==> src/rtl/shift_pkg.sv <==
// shift_pkg: shared state encoding and counter sizing for the shift-chain sequencer
package shift_pkg;
    typedef enum logic [1:0] {IDLE, CLEAR, SHIFT, DONE} state_t;
    function automatic int cnt_w(input int width, input int depth);
        return $clog2(width + depth + 1);
    endfunction
endpackage

==> src/rtl/shift_chain_ctrl_if.sv <==
// shift_chain_ctrl_if: word-in / result-out valid-ready bundle for the shift-chain sequencer
interface shift_chain_ctrl_if #(parameter int WIDTH = 8);
    logic             in_valid;
    logic             in_ready;
    logic [WIDTH-1:0] in_data;
    logic             out_valid;
    logic             out_ready;
    logic [WIDTH-1:0] out_data;
    logic             out_err;
    modport master (output in_valid, in_data, out_ready, input in_ready, out_valid, out_data, out_err);
    modport slave (input in_valid, in_data, out_ready, output in_ready, out_valid, out_data, out_err);
endinterface

==> src/rtl/shift_chain_piso.sv <==
// shift_chain_piso: parallel-load register serialized MSB-first by rotation
module shift_chain_piso #(
    parameter int WIDTH = 8
) (
    input  logic             clk,
    input  logic             rst,
    input  logic             load_i,
    input  logic             shift_i,
    input  logic [WIDTH-1:0] data_i,
    output logic [WIDTH-1:0] data_o,
    output logic             ser_o
);
    logic [WIDTH-1:0] data_q;
    // Rotating rather than shifting leaves the word intact after WIDTH steps.
    always_ff @(posedge clk) begin
        if (rst) data_q <= '0;
        else if (load_i) data_q <= data_i;
        else if (shift_i) data_q <= (data_q << 1) | (data_q >> (WIDTH - 1));
    end
    assign data_o = data_q;
    assign ser_o  = data_q[WIDTH-1];
endmodule

==> src/rtl/shift_chain_ctrl.sv <==
// shift_chain_ctrl: clears an external SISO chain, shifts a word through it and returns the loopback
module shift_chain_ctrl
    import shift_pkg::*;
#(
    parameter int WIDTH = 8,
    parameter int DEPTH = 3
) (
    input  logic                clk,
    input  logic                rst,
    shift_chain_ctrl_if.slave   bus,
    output logic                busy,
    output logic                chain_clr,
    output logic                chain_shift,
    output logic                chain_in,
    input  logic                chain_out
);
    localparam int CNT_W = cnt_w(WIDTH, DEPTH);
    localparam logic [CNT_W-1:0] LAST    = CNT_W'(WIDTH + DEPTH - 1);
    localparam logic [CNT_W-1:0] CAP     = CNT_W'(DEPTH);
    localparam logic [CNT_W-1:0] ROT_END = CNT_W'(WIDTH - 1);
    state_t           state_q;
    logic [CNT_W-1:0] cnt_q;
    logic [WIDTH-1:0] tx, rx_q, rx_d;
    logic             err_q, valid_q, clr_q, shift_q, cin_q, ser, accept, rotate;
    assign accept = state_q == IDLE && bus.in_valid;
    // The CLEAR edge stages bit 0; SHIFT edge k stages bit k+1 while word bits remain.
    assign rotate = state_q == CLEAR || (state_q == SHIFT && cnt_q < ROT_END);
    assign rx_d   = (rx_q << 1) | WIDTH'(chain_out);
    shift_chain_piso #(.WIDTH(WIDTH)) u_piso (
        .clk     (clk),
        .rst     (rst),
        .load_i  (accept),
        .shift_i (rotate),
        .data_i  (bus.in_data),
        .data_o  (tx),
        .ser_o   (ser)
    );
    always_ff @(posedge clk) begin
        if (rst) begin
            state_q <= IDLE;
            cnt_q   <= '0;
            rx_q    <= '0;
            err_q   <= 1'b0;
            valid_q <= 1'b0;
            clr_q   <= 1'b0;
            shift_q <= 1'b0;
            cin_q   <= 1'b0;
        end else begin
            case (state_q)
                IDLE: if (accept) begin
                    state_q <= CLEAR;
                    rx_q    <= '0;
                    clr_q   <= 1'b1;
                end
                CLEAR: begin
                    state_q <= SHIFT;
                    cnt_q   <= '0;
                    clr_q   <= 1'b0;
                    shift_q <= 1'b1;
                    cin_q   <= ser;
                end
                SHIFT: begin
                    cnt_q <= cnt_q + CNT_W'(1);
                    cin_q <= rotate ? ser : 1'b0;
                    if (cnt_q >= CAP) rx_q <= rx_d;
                    if (cnt_q == LAST) begin
                        state_q <= DONE;
                        shift_q <= 1'b0;
                        valid_q <= 1'b1;
                        err_q   <= rx_d != tx;
                    end
                end
                DONE: if (bus.out_ready) begin
                    state_q <= IDLE;
                    valid_q <= 1'b0;
                end
                default: state_q <= IDLE;
            endcase
        end
    end
    assign bus.in_ready  = state_q == IDLE;
    assign bus.out_valid = valid_q;
    assign bus.out_data  = rx_q;
    assign bus.out_err   = err_q;
    assign busy          = state_q != IDLE;
    assign chain_clr     = clr_q;
    assign chain_shift   = shift_q;
    assign chain_in      = cin_q;
endmodule

==> src/flat_wrapper.sv <==
// flat-port wrapper written by rule: the top's interface ports become plain ports
module shift_chain_ctrl_flat import shift_pkg::*;
#(
    parameter int WIDTH = 8,
    parameter int DEPTH = 3
)
  (clk, rst, busy, chain_clr, chain_shift, chain_in, chain_out, bus_in_valid, bus_in_data, bus_out_ready, bus_in_ready, bus_out_valid, bus_out_data, bus_out_err);
  shift_chain_ctrl_if #(.WIDTH(WIDTH)) bus_i ();
  input  logic clk;
  input  logic rst;
  output logic busy;
  output logic chain_clr;
  output logic chain_shift;
  output logic chain_in;
  input  logic chain_out;
  input wire logic [$bits(bus_i.in_valid)-1:0] bus_in_valid;
  input wire logic [$bits(bus_i.in_data)-1:0] bus_in_data;
  input wire logic [$bits(bus_i.out_ready)-1:0] bus_out_ready;
  output wire logic [$bits(bus_i.in_ready)-1:0] bus_in_ready;
  output wire logic [$bits(bus_i.out_valid)-1:0] bus_out_valid;
  output wire logic [$bits(bus_i.out_data)-1:0] bus_out_data;
  output wire logic [$bits(bus_i.out_err)-1:0] bus_out_err;
  assign bus_i.in_valid = bus_in_valid;
  assign bus_i.in_data = bus_in_data;
  assign bus_i.out_ready = bus_out_ready;
  assign bus_in_ready = bus_i.in_ready;
  assign bus_out_valid = bus_i.out_valid;
  assign bus_out_data = bus_i.out_data;
  assign bus_out_err = bus_i.out_err;
  shift_chain_ctrl #(.WIDTH(WIDTH), .DEPTH(DEPTH)) u_core (.clk(clk), .rst(rst), .bus(bus_i), .busy(busy), .chain_clr(chain_clr), .chain_shift(chain_shift), .chain_in(chain_in), .chain_out(chain_out));
endmodule
==> config.mk <==
export PLATFORM = asap7
export DESIGN_NAME = shift_chain_ctrl_flat
export DESIGN_NICKNAME = d
export VERILOG_FILES = /design/src/rtl/shift_pkg.sv /design/src/rtl/shift_chain_ctrl_if.sv /design/src/rtl/shift_chain_piso.sv /design/src/rtl/shift_chain_ctrl.sv /design/src/flat_wrapper.sv
export SDC_FILE = /design/constraint.sdc
export NUM_CORES = 1
export LEC_CHECK = 0
export BUFFER_PORTS_ARGS = -buffer_cell BUFx3_ASAP7_75t_R
export CORE_MARGIN = 0.5
export CORE_UTILIZATION = 51
export CORNER = BC
export CTS_CLUSTER_SIZE = 40
export DETAILED_ROUTE_END_ITERATION = 12
export PLACE_DENSITY = 0.77
export SETUP_SLACK_MARGIN = 10.0
export SYNTH_ARGS = -nofsm -noshare
export SYNTH_HDL_FRONTEND = slang
export SYNTH_SLANG_ARGS = --single-unit
==> constraint.sdc <==
# times in ps, capacitances in fF
create_clock -name clk -period 140 [get_ports clk]
set_input_delay 14 -clock clk [delete_from_list [all_inputs] [get_ports clk]]
set_output_delay 14 -clock clk [all_outputs]
set_load 0.5 [all_outputs]
==> impl_metrics.env <==
export IMPL_ctsLongestPathBuffers=2
export IMPL_whs_ps=1.07
export IMPL_diodes=0
export IMPL_initial_utilization_pct=52.5
export IMPL_gp_routability_congestion=0.502
export IMPL_status="finished, violations left"
export IMPL_critPathKind="reg -> reg"
export IMPL_syn_area_per_cell_um2=0.132
export IMPL_synth_cells=169
export IMPL_layout_drive_gt1_share_pct=55.1
export IMPL_start_kind="register"
export IMPL_cp_end_kind="register"
export IMPL_grt_busiest_layer="M2"
export IMPL_cpMaxStageDelayCell="DFFHQNx2"
export IMPL_period_share_pct=113
export IMPL_grt_use_m3_pct=22.1
export IMPL_fp_row_count=24
export IMPL_arrival_ps=185
export IMPL_max_freq_ghz=6.34
export IMPL_m2_usage_pct=27.9
export IMPL_relSlewSlack_pct=79.8
export IMPL_die_x_um=7.60
export IMPL_antenna_left=0
export IMPL_vdd_drop_max_mv=5.42
export IMPL_hold_violations=0
export IMPL_use_m4_pct=1.96
export IMPL_instances_no_fill=293
export IMPL_fin_crit_ps=158
export IMPL_io_pins=28
export IMPL_rsz0062_at_grt="yes"
export IMPL_leakage_uw=0.0227
export IMPL_finalMaxSlewViolations=0
export IMPL_grt_max_degree=21
export IMPL_syn_nets=182
export IMPL_hp_class="in -> reg"
export IMPL_synth_async_sr_flop_share_pct=0
export IMPL_layout_cells_most_common="BUFx3"
export IMPL_layout_setup_ws_ps=-17.7
export IMPL_cts_max_level=1
export IMPL_cp_num_buf_inv=0
export IMPL_dp_cells=262
export IMPL_clock_skew_ps=4.16
export IMPL_ys_ff_latch=27
export IMPL_wl_per_cell_um=1.71
export IMPL_synth_cell_types=29
export IMPL_path_max_fanout=8
export IMPL_drc=0
export IMPL_root_buffer="BUFx2"
export IMPL_ys_seq_area_share_pct=35.4
export IMPL_port_buffers=27
export IMPL_power_per_cell_area_nw_per_um2=25700
export IMPL_dpl_hpwl_um=316
export IMPL_synth_flop_cell="DFFHQNx1"
export IMPL_grt_usage_pct=11.4
export IMPL_maxCapViolCount=0
export IMPL_cts_buffers=3
export IMPL_most_common_layout_cells="66 x BUFx3, 25 x DFFHQNx1, 18 x INVx1, 11 x INVx2, 11 x AOI21x1"
export IMPL_drt_pass1_iterations=2
export IMPL_die_y_um=7.60
export IMPL_syn_area_um2=22.2
export IMPL_critPathMaxStageDelay_ps=58
export IMPL_path_delay_family="simple AND/OR/NAND/NOR gates"
export IMPL_cts_tree="built"
export IMPL_yosysWarnings=1
export IMPL_grt_pass1_wl_um=820
export IMPL_routed_wl_um=501
export IMPL_synthToLayoutAreaGrowth_pct=43.2
export IMPL_fp_coreArea_um2=42.3
export IMPL_path_cells="OR3x2 > AND4x2 > NOR3x2 > AOI221x1"
export IMPL_drtIter0Drc=39
export IMPL_final_nets=259
export IMPL_worstPathRequired_ps=167
export IMPL_clkTransAtPathRegs_ps=35
export IMPL_grt_overflow=0
export IMPL_insertion_delay_ps=39
export IMPL_grt_pass1_vias=1755
export IMPL_violations="negative setup slack"
export IMPL_die_area_um2=57.8
export IMPL_clock_sinks=27
export IMPL_finalSetupViolations=25
export IMPL_vias_per_cell=6.39
export IMPL_num_vias=1872
export IMPL_worstMarginPinSlew_ps=64.8
-- worst min-delay path, cell delays in order --
cell,delay (ps)
BUFx3,12
AND4x1,12
OA21x2,16
-- power by group --
group          switching (uW)  total [uW]  leakage, uW  internal (uW)
Combinational             133         300       0.0178            167
Clock                    92.5         171     0.000359           78.4
Sequential               22.0         348      0.00449            326
-- repair_timing --
action                     CTS  global route
setup buffers               22             1
hold buffers                 2             2
gates resized for setup     27             2
cloned                       1             0
setup endpoints to repair   36            35
pin swaps                   18             8
hold endpoints to repair     3             2
-- path summary, 6_finish.rpt --
path	start	to	slack, ps	cells after the start
worst min-delay path	chain_out	u_core.bus.out_data[0]$_SDFFE_PP0P_	1	3
worst max-delay path	u_core.cnt_q[0]$_SDFFE_PP0P_	u_core.u_piso.data_o[5]$_SDFFE_PP0P_	-18	4
worst max register to register	u_core.cnt_q[0]$_SDFFE_PP0P_	u_core.u_piso.data_o[5]$_SDFFE_PP0P_	-18	4
worst min register to register	u_core.chain_shift$_SDFFE_PP0P_	u_core.chain_shift$_SDFFE_PP0P_	42	1
-- kinds of logic (layout without fill, tap and decap cells) --
family | count (synthesis) | after routing | synth area share, %
xor+xnor | 9 | 9 | 6.62
simple gates | 40 | 41 | 17.8
flops | 27 | 27 | 35.4
buf+inv | 41 | 116 | 9.90
compound gates | 52 | 52 | 30.3
-- state kept, by name (all words and copies together), names as in the netlist --
register / flops
u_core.state_q: 2
u_core.chain_in: 1
u_core.chain_clr: 1
u_core.bus.out_err: 1
u_core.bus.out_valid: 1
u_core.chain_shift: 1
u_core.u_piso.data_o: 8
u_core.bus.out_data: 8
u_core.cnt_q: 4
-- synth_stat cells, drive strengths merged (6+ instances only) --
cell type,instances,area share [%]
OA21,7,3.2
XNOR2,6,4.4
DFFHQN,27,35
AO21,8,3.1
AOI21,11,5.8
INV,31,6.1
NOR2,7,2.8
BUF,10,3.8
AO22,8,4.7
AOI221,9,8.3
OR4,10,4.6
-- through the flow --
step / total power (uW) / util [%] / TNS, ps / cell area [um2] / worst slack (ps)
6_report: 819 / 75.2 / -282 / 31.9 / -17.7
5_1_grt: 839 / 75.2 / -345 / 31.9 / -19.3
4_1_cts: 810 / 74.4 / -221 / 31.5 / -14.4
3_5_place_dp: 586 / 66.0 / -249 / 27.9 / -14.9
3_3_place_gp: 583 / 66.0 / -220 / 27.9 / -12.3
2_1_floorplan: 527 / - / -95.5 / 22.6 / -15.5
-- per-layer routing --
metal	share of wire, %	wire length [um]
M2	40	200
M3	49	247
M4	8.0	40
M5	2.8	14
M6	0	0
M7	0	0
-- cell type report --
class | instances | area, um2
multi-input combinational | 102 | 12.7
fill | 200 | 10.5
sequential | 27 | 7.90
timing repair buffer | 81 | 7.79
inverter | 31 | 1.59
tap | 48 | 1.40
clock buffer | 4 | 0.452
Note: power is estimated with default switching activity, not from simulation.
